`config.mk`:
```
export PLATFORM = ihp-sg13g2
export DESIGN_NAME = alu_op_sequencer
export DESIGN_NICKNAME = d
export VERILOG_FILES = /design/src/rtl/alu_op_sequencer.sv
export SDC_FILE = /design/constraint.sdc
export NUM_CORES = 1
export LEC_CHECK = 0
export ABC_AREA = 0
export ABC_CLOCK_PERIOD_IN_PS = 1100
export BUFFER_PORTS_ARGS = -buffer_cell sg13g2_buf_2
export CORE_MARGIN = 20
export CORE_UTILIZATION = 53
export CTS_BUF_LIST = sg13g2_buf_16
export DETAILED_ROUTE_END_ITERATION = 16
export PLACE_DENSITY_LB_ADDON = 0.05
export SLEW_MARGIN = 25
export SYNTH_ARGS = -nofsm -noshare
export SYNTH_HDL_FRONTEND = slang
export SYNTH_SLANG_ARGS = --single-unit
```
`constraint.sdc`:
```
create_clock -name clk -period 1.1 [get_ports clk]
set_input_delay 0 -clock clk [delete_from_list [all_inputs] [get_ports clk]]
set_output_delay 0 -clock clk [all_outputs]
set_load 0.02 [all_outputs]
```
`src/rtl/alu_op_sequencer.sv`:
```
// Opcode sequencer for the ALU: tracks ALT/FROM/TO prefixes, drives one EXEC cycle of
// ALU selects per ALU opcode, then writes z back and latches the status flags.
module alu_op_sequencer #(
    parameter int         DATA_W      = 16,
    parameter logic [3:0] DEFAULT_REG = 4'd0
) (
    input  logic              clk,
    input  logic              rst_n,
    input  logic [7:0]        op_byte,
    input  logic              op_valid,
    output logic              op_ready,
    output logic [3:0]        x_reg_sel,
    output logic [3:0]        y_reg_sel,
    output logic [7:0]        instr,
    output logic              y_src_sel,
    output logic [2:0]        z_src_sel,
    output logic              add_sub_sel,
    input  logic [DATA_W-1:0] z,
    input  logic              cy,
    input  logic              ov,
    output logic              wr_en,
    output logic [3:0]        wr_reg,
    output logic              flag_z,
    output logic              flag_s,
    output logic              flag_cy,
    output logic              flag_ov
);

    typedef enum logic {FETCH, EXEC} state_t;

    state_t     state, state_nxt;
    logic [1:0] alt;
    logic [3:0] sreg, dreg;
    logic       arith_p1;
    logic       accept;
    logic [3:0] n;

    logic       dec_alu, dec_alt, dec_to, dec_from, dec_nop;
    logic       dec_imm, dec_sub, dec_wr, dec_arith;
    logic [2:0] dec_zsrc;

    assign n        = op_byte[3:0];
    assign op_ready = rst_n & (state == FETCH);
    assign accept   = op_valid & op_ready;

    always_ff @(posedge clk or negedge rst_n) begin
        if (!rst_n) state <= FETCH;
        else        state <= state_nxt;
    end

    // Opcode decode and next-state
    always_comb begin
        dec_alu   = 1'b0;
        dec_alt   = 1'b0;
        dec_to    = 1'b0;
        dec_from  = 1'b0;
        dec_imm   = 1'b0;
        dec_sub   = 1'b0;
        dec_wr    = 1'b1;
        dec_arith = 1'b0;
        dec_zsrc  = 3'b000;
        case (op_byte[7:4])
            4'h1: dec_to   = 1'b1;
            4'hB: dec_from = 1'b1;
            4'h3: dec_alt  = (n >= 4'hD);
            4'h5: begin
                dec_alu   = 1'b1;
                dec_arith = 1'b1;
                dec_imm   = alt[1];
            end
            4'h6: begin
                dec_alu   = 1'b1;
                dec_arith = 1'b1;
                dec_sub   = 1'b1;
                dec_imm   = (alt == 2'd2);
                dec_wr    = (alt != 2'd3);
            end
            4'h7: begin
                dec_alu  = (n != 4'h0);
                dec_zsrc = 3'b001;
            end
            4'hC: begin
                // ALT1 and ALT3 both select XOR, so only alt[0] matters
                dec_alu  = (n != 4'h0);
                dec_zsrc = alt[0] ? 3'b011 : 3'b010;
            end
            4'h9: begin
                dec_alu  = (n == 4'h7);
                dec_zsrc = 3'b100;
            end
            4'h4: begin
                dec_alu  = (n == 4'hD);
                dec_zsrc = 3'b101;
            end
            default: ;
        endcase
        dec_nop = ~(dec_alu | dec_alt | dec_to | dec_from);

        state_nxt = state;
        case (state)
            FETCH: if (accept && dec_alu) state_nxt = EXEC;
            EXEC:  state_nxt = FETCH;
            default: state_nxt = FETCH;
        endcase
    end

    always_ff @(posedge clk or negedge rst_n) begin
        if (!rst_n) begin
            alt         <= 2'd0;
            sreg        <= DEFAULT_REG;
            dreg        <= DEFAULT_REG;
            x_reg_sel   <= 4'd0;
            y_reg_sel   <= 4'd0;
            instr       <= 8'd0;
            y_src_sel   <= 1'b0;
            z_src_sel   <= 3'b000;
            add_sub_sel <= 1'b0;
            wr_en       <= 1'b0;
            wr_reg      <= 4'd0;
            arith_p1    <= 1'b0;
            flag_z      <= 1'b0;
            flag_s      <= 1'b0;
            flag_cy     <= 1'b0;
            flag_ov     <= 1'b0;
        end else if (state == FETCH) begin
            // FETCH -> EXEC boundary: register the ALU controls for one full cycle
            if (accept) begin
                if (dec_alt)  alt  <= n[1:0];
                if (dec_to)   dreg <= n;
                if (dec_from) sreg <= n;
                if (dec_nop) begin
                    alt  <= 2'd0;
                    sreg <= DEFAULT_REG;
                    dreg <= DEFAULT_REG;
                end
                if (dec_alu) begin
                    x_reg_sel   <= sreg;
                    y_reg_sel   <= n;
                    wr_reg      <= dreg;
                    instr       <= dec_imm ? {4'h0, n} : 8'd0;
                    y_src_sel   <= dec_imm;
                    z_src_sel   <= dec_zsrc;
                    add_sub_sel <= dec_sub;
                    wr_en       <= dec_wr;
                    arith_p1    <= dec_arith;
                end
            end
        end else begin
            // EXEC -> FETCH boundary: capture flags, drop controls, restore default context
            flag_z <= (z == '0);
            flag_s <= z[DATA_W-1];
            if (arith_p1) begin
                flag_cy <= cy;
                flag_ov <= ov;
            end
            alt         <= 2'd0;
            sreg        <= DEFAULT_REG;
            dreg        <= DEFAULT_REG;
            x_reg_sel   <= 4'd0;
            y_reg_sel   <= 4'd0;
            instr       <= 8'd0;
            y_src_sel   <= 1'b0;
            z_src_sel   <= 3'b000;
            add_sub_sel <= 1'b0;
            wr_en       <= 1'b0;
            wr_reg      <= 4'd0;
            arith_p1    <= 1'b0;
        end
    end

endmodule

```
[Word-level counts from Yosys, hierarchy flattened]
Cells that the tools add are included.
Cells by class
  multipliers: 0
  equal/unequal tests: 16
  add/subtract/negate cells: 0
  reduce and logical (&&, ||, !) cells: 12
  divide/modulo/power cells: 0
  bitwise gates (word level): 6
  shift operators: 0
  muxes and demuxes: 52
  $lt $le $gt $ge: 1
Operators with widths (number)
  2-to-1 mux 4 bit: 18
  2-to-1 mux 8 bit: 3
  equality test 4 x 3 -> 1 bit, second input constant: 5
  2-to-1 mux 1 bit: 20
  equality test 4 bit, second input constant: 4
  logical NOT 16 bit: 1
  case mux 3 bit (4 select lines): 1
  AND reduction 2 bit: 5
  2-to-1 mux 3 bit: 3
  != test 3 bit, second input constant: 3
  2-to-1 mux 2 bit: 4
  equality test 4 x 1 -> 1 bit, second input constant: 1
  equality test 4 x 2 -> 1 bit, second input constant: 1
  greater-or-equal comparator 4 bit, second input constant: 1
  case mux 1 bit (2 select lines): 2
  case mux 1 bit (4 select lines): 1
  nonzero test 2 bit: 2
  nonzero test 4 bit: 1
  OR reduction 2 bit: 2
  bitwise OR 1 bit: 3
  AND 1 bit: 2
  equality test 2 bit, second input constant: 1
  != test 2 bit, second input constant: 1
  logical AND 1 bit: 1
  NOT 1 bit: 1
Storage, ports and cells
  memory bits (writable): 0
  ROM bits: 0
  memories kept: 0
  latch bits: 0
  word-level logic and storage cells: 104
  flip-flop bits (word level): 42

[Longest topological paths before layout]
Gate-level depths: netlist (run 1).
  word-level depth: 9
  depth in mapped cells: 8

[Worst setup path before layout (run 1)]
OpenSTA, ideal clock, no wires.
  path kind: input port to flip-flop
  start point: input port op_byte[4]
  end point: register add_sub_sel
  path slack: 0.191 ns
  data arrival time: 0.787 ns
  cell stages on the path: 7
  data required time: 0.978 ns
  cells stage by stage: nor2b_1 > o21ai_1 > o21ai_1 > o21ai_1 > buf_4 > buf_16 > mux2_1
Between the ends
  word-level cells in the longest chain between the ends: 5
RTL lines
  start: declaration: RTL line 9  | input logic [7:0] op_byte,
  equality test 4 x 3 -> 1 bit or equality test 4 bit (tied branches): RTL line 62  | case (op_byte[7:4])
  OR reduction 2 bit (no source line) or 2-to-1 mux 1 bit (tied branches)
  case mux 1 bit (4 select lines) or 2-to-1 mux 1 bit (tied branches): RTL line 62, 136
  nonzero test 2 bit (no source line) or 2-to-1 mux 1 bit (tied branches)
  AND reduction 2 bit (no source line) or 2-to-1 mux 1 bit (tied branches)
  end signal: assignment: RTL line 143  | add_sub_sel <= dec_sub;
  end: declaration: RTL line 17  | output logic add_sub_sel,
Parallel ways exist; a longest one is shown, timed or not. The select of a mux whose other input is x is not followed.
A chain may end at the register's enable or synchronous reset.

[Final worst setup path (run 1)]
  start point: input port op_byte[4]
  end point: register y_src_sel
Between the ends
  word-level cells in the longest chain between the ends: 5
RTL lines
  equality test 4 x 3 -> 1 bit or equality test 4 bit (tied branches): RTL line 62
  OR reduction 2 bit (no source line) or case mux 1 bit (2 select lines) (tied branches)
  case mux 1 bit (4 select lines) or 2-to-1 mux 1 bit (tied branches): RTL line 62, 136
  nonzero test 2 bit (no source line) or 2-to-1 mux 1 bit (tied branches)
  AND reduction 2 bit (no source line) or 2-to-1 mux 1 bit (tied branches)
  end signal: assignment: RTL line 141  | y_src_sel <= dec_imm;
  end: declaration: RTL line 15  | output logic y_src_sel,
Parallel ways exist; a longest one is shown, timed or not. The select of a mux whose other input is x is not followed.

==> results of run 1 <==
==> critical path, cell delays in order <==
cell,delay (ns)
buf_2,0.09
nor2b_1,0.09
o21ai_1,0.12
o21ai_1,0.12
o21ai_1,0.16
buf_1,0.15
buf_8,0.11
mux2_1,0.16
==> final cells by class <==
class,count,area share [%]
clock buffer,9,8.462
clock inverter,2,0.2256
inverter,6,0.6769
multi-input combinational,146,34.15
sequential,38,38.59
tie,4,0.6017
timing repair buffer,92,17.30
==> power groups by stage <==
stage | Sequential [mW] | Combinational, mW | Clock (mW)
2_1_floorplan | 2.51 | 0.373 | 0
3_3_place_gp | 2.46 | 0.711 | 0
3_5_place_dp | 2.47 | 0.725 | 0
4_1_cts | 2.46 | 0.726 | 1.67
5_1_grt | 2.48 | 0.789 | 1.72
6_report | 2.45 | 0.716 | 1.65
==> per-layer routing <==
metal / vias up / GRT usage [%] / routed length [um] / part of all wire [%]
Metal1: 921 / - / - / -
Metal5: - / 0 / 0 / 0
Metal4: 0 / 0 / 76 / 1.0
Metal3: 16 / 10.40 / 3113 / 42
Metal2: 750 / 17.48 / 4256 / 57
==> cells in the final DEF (no fill, tap or decap) <==
| master | n |
|---|---|
| o21ai_1 | 14 |
| and4_1 | 1 |
| nand3b_1 | 11 |
| nor3_1 | 7 |
| a21oi_1 | 10 |
| nand2_1 | 3 |
| nor2_1 | 8 |
| mux2_1 | 28 |
| buf_8 | 3 |
| or2_1 | 2 |
| inv_1 | 8 |
| nand2b_1 | 3 |
| a22oi_1 | 3 |
| nor4_1 | 7 |
| buf_16 | 9 |
| a21oi_2 | 2 |
| nor3_2 | 1 |
| nand3_1 | 5 |
| dfrbpq_1 | 38 |
| buf_1 | 30 |
| nand4_1 | 2 |
| buf_2 | 57 |
| nor2b_1 | 32 |
| tielo | 4 |
| and2_1 | 6 |
| buf_4 | 2 |
| nor2b_2 | 1 |
==> metrics by stage <==
stage          instance area (sq um)  cells
2_1_floorplan                   3772    209
3_3_place_gp                    4405    286
3_5_place_dp                    4405    286
4_1_cts                         4824    297
5_1_grt                         4824    297
6_report                        4824    297
==> cell families after synthesis <==
kind of cell | count (synthesis)
and+or+nand+nor | 89
DFF | 38
AOI/OAI and AO/OA | 29
muxes | 28
buffers and inverters | 21
other | 1
==> worst paths after layout <==
| kind | endpoint | depth (start not counted) | startpoint | slack [ns] |
|---|---|---|---|---|
| min | flag_s | 2 | z[15] | 0.04 |
| max in group asynchronous | wr_en | 3 | rst_n | 0.58 |
| max | y_src_sel | 8 | op_byte[4] | 0.14 |
| min in group asynchronous | flag_cy | 2 | rst_n | 0.23 |
| min reg2reg | flag_z | 1 | flag_z | 0.32 |
| max reg2reg | y_src_sel | 4 | state | 0.15 |
==> results.sh, run 1 <==
export IMPL_start_util_pct=56.57
export IMPL_nets=326
export IMPL_fin_ws_ns=0.1434
export IMPL_post_route_min_period_ns=0.9566
export IMPL_cts_tree="built"
export IMPL_p_int_mw=3.875
export IMPL_drive_gt1_share_pct=25.25
export IMPL_die_w_um=124.1
export IMPL_p_switching_mw=0.9404
export IMPL_synth_most_common_cell="dfrbpq_1"
export IMPL_finalSetupViolCount=0
export IMPL_yosys_register_bits=38
export IMPL_maxCapViolCount=0
export IMPL_clock_latency_ns=0.16
export IMPL_gr_usage_all_layers_pct=6.748
export IMPL_synth_seq_area_share_pct=49.64
export IMPL_synth_top_area_cell="dfrbpq_1"
export IMPL_holdWs_ns=0.04197
export IMPL_hold_viol=0
export IMPL_fanout_violations=0
export IMPL_cts_root_buf="buf_16"
export IMPL_switching_share_pct=19.53
export IMPL_vdd_ir_drop_max_uv=8790
export IMPL_multiInputGateArea_sq_mm=0.001647
export IMPL_fin_skew_ns=0.001448
export IMPL_rsz0062_at_grt="false"
export IMPL_synth_mux_area_fraction_pct=13.55
export IMPL_pin_count=60
export IMPL_fp_dieH_um=124.1
export IMPL_tightest_slew_ns=0.2788
export IMPL_yosys_top_cells_area="dfrbpq_1, mux2_1, nor2b_1"
export IMPL_cp_max_fo=8
export IMPL_core_area_sq_mm=0.006630
export IMPL_gp_congestion=0.5088
export IMPL_synthXorXnorAreaFrac_pct=0
export IMPL_syn_mean_instance_area_sq_um=18.21
export IMPL_insertedDiodeCount=0
export IMPL_cts_clk_slew_worst_paths_ns=0.02
export IMPL_synth_top_area_share_pct=49.64
export IMPL_clock_power_share_pct=34.2
export IMPL_die_area_sq_mm=0.01541
export IMPL_tap_cells=0
export IMPL_postRouteAntennaNets=0
export IMPL_area_delta_synth_final_pct=28.64
export IMPL_via_per_inst=5.680
export IMPL_final_util_pct=72.77
export IMPL_cts_sinks=38
export IMPL_slew_viol_final=0
export IMPL_drc=0
export IMPL_dp_slack_ns=-0.02512
export IMPL_ys_types=26
export IMPL_io_buffers=55
export IMPL_firstDrtPassIters=4
export IMPL_grt_pass1_vias=1813
export IMPL_dp_hpwl_um=5934
export IMPL_min_path_type="in -> reg"
export IMPL_fin_crit_sh_pct=86.97
export IMPL_crit_arrival_ns=0.99
export IMPL_synthTopCellsByCount="dfrbpq_1, nor2b_1, mux2_1, o21ai_1, nand3b_1"
export IMPL_htree_levels=3
export IMPL_path_class="in -> reg"
export IMPL_regArea_sq_mm=0.001862
export IMPL_max_clock_freq_mhz=1045
export IMPL_p_leak_nw=149.8
export IMPL_hold_buffers=0
export IMPL_start_kind="primary input"
export IMPL_synth_compound_area_share_pct=7.448
export IMPL_relSlewSlack_pct=88.88
export IMPL_critPathCaptureType="flip-flop"
export IMPL_rows=21
export IMPL_overflow=0
export IMPL_p_comb_share_pct=14.9
export IMPL_outcome="finished, final reports clean"
export IMPL_ys_warn_count=1
export IMPL_num_fill_cells=299
export IMPL_total_power_mw=4.815
export IMPL_p_per_area_mw_per_mm2=998.0
export IMPL_wire_per_inst_um=25.07
export IMPL_seqPwrFrac_pct=50.9
export IMPL_cp_required_ns=1.14
export IMPL_clockBufferDepth=2
export IMPL_postCtsSetupBuffers=0
export IMPL_ctsResizeCount=0
export IMPL_cts_buffers=9
export IMPL_antenna_found_initial=0
export IMPL_fin_tns_setup_ns=0
export IMPL_vias=1687
export IMPL_syn_area_sq_mm=0.003750
export IMPL_synth_cells=206
export IMPL_synthSimpleGateAreaFrac_pct=22.93
export IMPL_drtIter0Drc=40
export IMPL_grt_first_pass_wirelength_um=11640
export IMPL_synth_comb_area_leader="simple AND/OR/NAND/NOR gates"
export IMPL_routed_wirelength_um=7446
export IMPL_synth_main_ff_cell="dfrbpq_1"
export IMPL_grt_max_degree=9
Note: power is estimated with default switching activity, not from simulation.
==> run 2: changes to the inputs <==
Settings changed: HOLD_SLACK_MARGIN set to 0.08.
==> run 2 against run 1 <==
Effect of this change: critical path depth stayed put; highest routed layer unchanged; critical path type unchanged; largest power group unchanged; clock-buffer cell count did not move; fmax fell by 0.49%; first-iteration DRC count rose by 2.5%; largest cell class unchanged.
==> results.sh, run 2 (same netlist as run 1, synthesis figures left out) <==
export IMPL_wl_metal2_um=4322
export IMPL_routed_wirelength_um=7518
export IMPL_grt_first_pass_wirelength_um=11730
export IMPL_antenna_found_initial=0
export IMPL_fin_crit_sh_pct=87.39
export IMPL_die_area_sq_mm=0.01541
export IMPL_seqPwrFrac_pct=50.8
export IMPL_cp_required_ns=1.14
export IMPL_gr_usage_all_layers_pct=6.806
export IMPL_endpoint="y_src_sel"
export IMPL_p_leak_nw=148.3
export IMPL_area_delta_synth_final_pct=30.38
export IMPL_cts_sinks=38
export IMPL_insertedDiodeCount=0
export IMPL_r2r_end="y_src_sel"
export IMPL_vdd_ir_drop_max_uv=8784
export IMPL_wire_per_inst_um=24.98
export IMPL_rsz0062_at_grt="false"
export IMPL_clockBufferDepth=2
export IMPL_drtIter0Drc=41
export IMPL_startpoint="op_byte[4]"
export IMPL_r2r_cells=4
export IMPL_metal4_length_um=51
export IMPL_ctsResizeCount=0
export IMPL_start_kind="primary input"
export IMPL_crit_arrival_ns=1.00
export IMPL_grt_pass1_vias=1820
export IMPL_firstDrtPassIters=4
export IMPL_switching_share_pct=19.56
export IMPL_cp_max_fo=8
export IMPL_dpl_cell_area_sq_mm=0.004405
export IMPL_path_class="in -> reg"
export IMPL_finalSetupViolCount=0
export IMPL_ff2ff_setup_slack_ns=0.15
export IMPL_multiInputGateArea_sq_mm=0.001647
export IMPL_htree_levels=3
export IMPL_maxCapViolCount=0
export IMPL_overflow=0
export IMPL_fp_dieH_um=124.1
export IMPL_finalInstanceArea_sq_mm=0.004890
export IMPL_start_util_pct=56.57
export IMPL_cts_buffers=9
export IMPL_dp_hpwl_um=5934
export IMPL_grt_max_degree=9
export IMPL_p_switching_mw=0.9443
export IMPL_core_area_sq_mm=0.006630
export IMPL_die_w_um=124.1
export IMPL_min_path_type="in -> reg"
export IMPL_via_per_inst=5.625
export IMPL_rows=21
export IMPL_post_route_min_period_ns=0.9613
export IMPL_pin_count=60
export IMPL_clock_power_share_pct=34.2
export IMPL_cts_root_buf="buf_16"
export IMPL_outcome="finished, final reports clean"
export IMPL_clock_latency_ns=0.16
export IMPL_num_fill_cells=289
export IMPL_total_power_mw=4.827
export IMPL_p_per_area_mw_per_mm2=987.1
export IMPL_cts_clk_slew_worst_paths_ns=0.02
export IMPL_postRouteAntennaNets=0
export IMPL_nets=330
export IMPL_tap_cells=0
export IMPL_p_comb_share_pct=15.0
export IMPL_regArea_sq_mm=0.001862
export IMPL_slew_viol_final=0
export IMPL_fanout_violations=0
export IMPL_tightest_slew_ns=0.2759
export IMPL_drc=0
export IMPL_hold_viol=0
export IMPL_vias=1693
export IMPL_layout_common_cells="buf_2, dfrbpq_1, nor2b_1, buf_1, mux2_1"
export IMPL_drive_gt1_share_pct=24.92
export IMPL_io_buffers=55
export IMPL_max_clock_freq_mhz=1040
export IMPL_worstReg2RegStart="state"
export IMPL_final_common_cell="buf_2"
export IMPL_gp_congestion=0.5088
export IMPL_fin_skew_ns=0.001706
export IMPL_metal3_length_um=3144
export IMPL_relSlewSlack_pct=89.00
export IMPL_critPathCaptureType="flip-flop"
export IMPL_p_int_mw=3.882
export IMPL_cts_tree="built"
[run 2: how the worst min path moves through the flow]
stage	endpoint	slack, ns	startpoint	depth (start not counted)
3_5_place_dp	flag_s	0.20	z[15]	2
5_1_grt	instr[2]	0.12	op_byte[2]	3
6_report	instr[2]	0.12	op_byte[2]	3
2_1_floorplan	add_sub_sel	0.1	rst_n	0
4_1_cts	instr[2]	0.12	op_byte[2]	3
3_3_place_gp	flag_s	0.20	z[15]	2
[run 2: cell type report]
cell class                      count  share of cell area [%]
Timing Repair Buffer               96                   18.40
Clock buffer                        9                   8.349
Sequential cell                    38                   38.07
Multi-Input combinational cell    146                   33.69
Inverter                            6                  0.6679
Tie cell                            4                  0.5937
Clock inverter                      2                  0.2226
[run 2: critical path, stage by stage]
cell and delay (ns):
buf_2 0.09, nor2b_1 0.09, o21ai_1 0.12, o21ai_1 0.12, o21ai_1 0.16, buf_1 0.15
buf_8 0.11, mux2_1 0.16
[run 2: power groups by stage]
stage | Combinational [mW] | Clock (mW) | Sequential, mW
after global placement | 0.711 | 0 | 2.46
after detailed placement | 0.725 | 0 | 2.47
after floorplan | 0.373 | 0 | 2.51
after global routing | 0.798 | 1.72 | 2.48
after CTS | 0.735 | 1.67 | 2.46
final | 0.724 | 1.65 | 2.45
[run 2: layer usage]
| layer | vias to the layer above | GRT usage (%) | share of wire [%] |
|---|---|---|---|
| Metal1 | 931 | - | - |
| Metal2 | 751 | 17.76 | 57 |
| Metal3 | 11 | 10.40 | 42 |
| Metal4 | 0 | 0 | 0.68 |
| Metal5 | - | 0 | 0 |
[run 2: repair_timing]
item	4_1_cts	5_1_grt
setup buffers	0	0
setup endpoints to repair	0	0
hold buffers	4	0
endpoints found under the hold margin	4	0
[run 2: per-stage QoR]
step | hold WS (ns) | std cells | utilization, % | TNS [ns] | setup slack (ns)
floorplan | 0.09652 | 209 | - | 0 | 0.1909
global route | 0.1229 | 301 | 73.75 | 0 | 0.05194
CTS | 0.1172 | 301 | 73.75 | 0 | 0.1203
detailed placement | 0.2015 | 286 | 66.45 | -0.2295 | -0.02512
global placement | 0.1988 | 286 | 66.45 | 0 | 0.02701
finish | 0.1209 | 301 | 73.75 | 0 | 0.1387
==> run 3: changes to the inputs <==
Settings changed: PLACE_DENSITY set to 0.83, PLACE_DENSITY_LB_ADDON 0.05 to not set.
==> run 3 against run 2 <==
Effect of this change: die area unchanged; flip-flop and latch count did not move; combinational power is 1% higher; largest power group unchanged; critical path type unchanged; worst hold slack got worse by 0.0046 ns.
==> results.sh, run 3 (same netlist as run 1, synthesis figures left out) <==
export IMPL_final_common_cell="buf_2"
export IMPL_crit_arrival_ns=1.02
export IMPL_io_buffers=55
export IMPL_fin_cells=300
export IMPL_crit_family="compound AO/OA/AOI/OAI gates"
export IMPL_cts_sinks=38
export IMPL_htree_levels=3
export IMPL_hold_buffers=5
export IMPL_path_cells="buf_2 -> nor2b_1 -> o21ai_1 -> o21ai_1 -> o21ai_1 -> buf_1 -> mux2_1"
export IMPL_core_area_sq_mm=0.006630
export IMPL_path_class="in -> reg"
export IMPL_pin_count=60
export IMPL_gp_congestion=0.5734
export IMPL_clockBufferDepth=2
export IMPL_fp_dieH_um=124.1
export IMPL_firstDrtPassIters=4
export IMPL_overflow=0
export IMPL_outcome="finished, final reports clean"
export IMPL_r2r_cells=5
export IMPL_hold_viol=0
export IMPL_maxCapViolCount=0
export IMPL_postCtsSetupBuffers=0
export IMPL_finalSetupViolCount=0
export IMPL_dpl_cell_area_sq_mm=0.004369
export IMPL_postRouteAntennaNets=0
export IMPL_finalInstanceArea_sq_mm=0.004870
export IMPL_cts_buffers=9
export IMPL_rows=21
export IMPL_start_kind="primary input"
export IMPL_cts_tree="built"
export IMPL_nets=329
export IMPL_layout_common_cells="buf_2, dfrbpq_1, nor2b_1, mux2_1, buf_1"
export IMPL_cpPeakStageDelay_ns=0.24
export IMPL_die_w_um=124.1
export IMPL_antenna_found_initial=0
export IMPL_clock_latency_ns=0.16
export IMPL_slew_viol_final=0
export IMPL_grt_first_pass_wirelength_um=11690
export IMPL_routed_wirelength_um=7332
export IMPL_hold_depth=3
export IMPL_drive_gt1_share_pct=25.67
export IMPL_final_util_pct=73.45
export IMPL_start_util_pct=56.57
export IMPL_tap_cells=0
export IMPL_wire_per_inst_um=24.44
export IMPL_grt_pass1_vias=1836
export IMPL_via_per_inst=5.843
export IMPL_die_area_sq_mm=0.01541
export IMPL_p_per_area_mw_per_mm2=987.6
export IMPL_p_leak_nw=147.8
export IMPL_post_route_min_period_ns=0.9849
export IMPL_fanout_violations=0
export IMPL_relSlewSlack_pct=89.22
export IMPL_cp_max_fo=8
export IMPL_cts_root_buf="buf_16"
export IMPL_fin_crit_sh_pct=89.54
export IMPL_cp_depth=7
export IMPL_critPathCaptureType="flip-flop"
export IMPL_dp_slack_ns=-0.02797
export IMPL_dp_hpwl_um=5654
export IMPL_grt_max_degree=9
export IMPL_tightest_slew_ns=0.2702
export IMPL_insertedDiodeCount=0
export IMPL_gr_usage_all_layers_pct=6.820
export IMPL_num_fill_cells=298
export IMPL_vdd_ir_drop_max_uv=8978
export IMPL_min_path_type="in -> reg"
export IMPL_area_delta_synth_final_pct=29.85
export IMPL_ctsResizeCount=0
export IMPL_cts_clk_slew_worst_paths_ns=0.02
export IMPL_vias=1753
export IMPL_cp_common_cell="o21ai_1"
export IMPL_fin_tns_setup_ns=0
export IMPL_max_clock_freq_mhz=1015
export IMPL_fin_ws_ns=0.1151
export IMPL_drc=0
export IMPL_cp_required_ns=1.14
export IMPL_crit_path_top_delay_cell="buf_1"
export IMPL_drtIter0Drc=91
export IMPL_rsz0062_at_grt="false"
export IMPL_place_inst=284
export IMPL_fin_skew_ns=0.007103
export IMPL_cp_num_buf_inv=2
[run 3: changes by cell type in the layout (fill, tap and decap cells not counted), sizes merged]
cell / delta
buf: -2
dlygate4sd3: +1
[run 3: worst register-to-register path, delay by kind of cell (launching register included)]
kind            cells  stage delay, ns
flops               1            0.22
simple gates        1            0.13
buf+inv             3            0.39
compound gates      1            0.09
[run 3: final timing paths]
kind	from	endpoint	slack, ns
setup reg to reg	state	sreg[0]	0.13
setup / recovery	op_byte[4]	y_reg_sel[0]	0.12
min in group asynchronous	rst_n	wr_reg[2]	0.17
hold reg to reg	flag_s	flag_s	0.32
max in group asynchronous	rst_n	flag_ov	0.42
hold / removal	op_byte[3]	instr[3]	0.12
[run 3: where the power goes]
group	switching (mW)	internal (mW)
logic	0.360	0.372
registers	0.131	2.32
clock network	0.440	1.19
[run 3: area by class of cell]
type	count	area, sq um	share of cell area (%)
clock buffer	9	408.2	8.383
clock inverter	2	10.89	0.2235
inverter	6	32.66	0.6706
multi-input combinational	146	1647	33.83
sequential	38	1862	38.23
tie	4	29.03	0.5961
timing repair buffer	95	880.0	18.07
[run 3: routing by layer]
layer   vias up  part of all wire, %  global-route usage [%]  wire length [um]
Metal5        -                    0                       0                 0
Metal4        0                  3.0                       0               223
Metal2      773                   47                   15.85              3443
Metal1      929                    -                       -                 -
Metal3       51                   50                   11.88              3665
[run 3: per-stage QoR]
step                power (mW)  hold slack, ns
finish                   4.809          0.1163
CTS                      4.843          0.1093
detailed placement       3.176          0.2004
global placement         3.151          0.2023
global route             4.978          0.1220
floorplan                2.885         0.09652
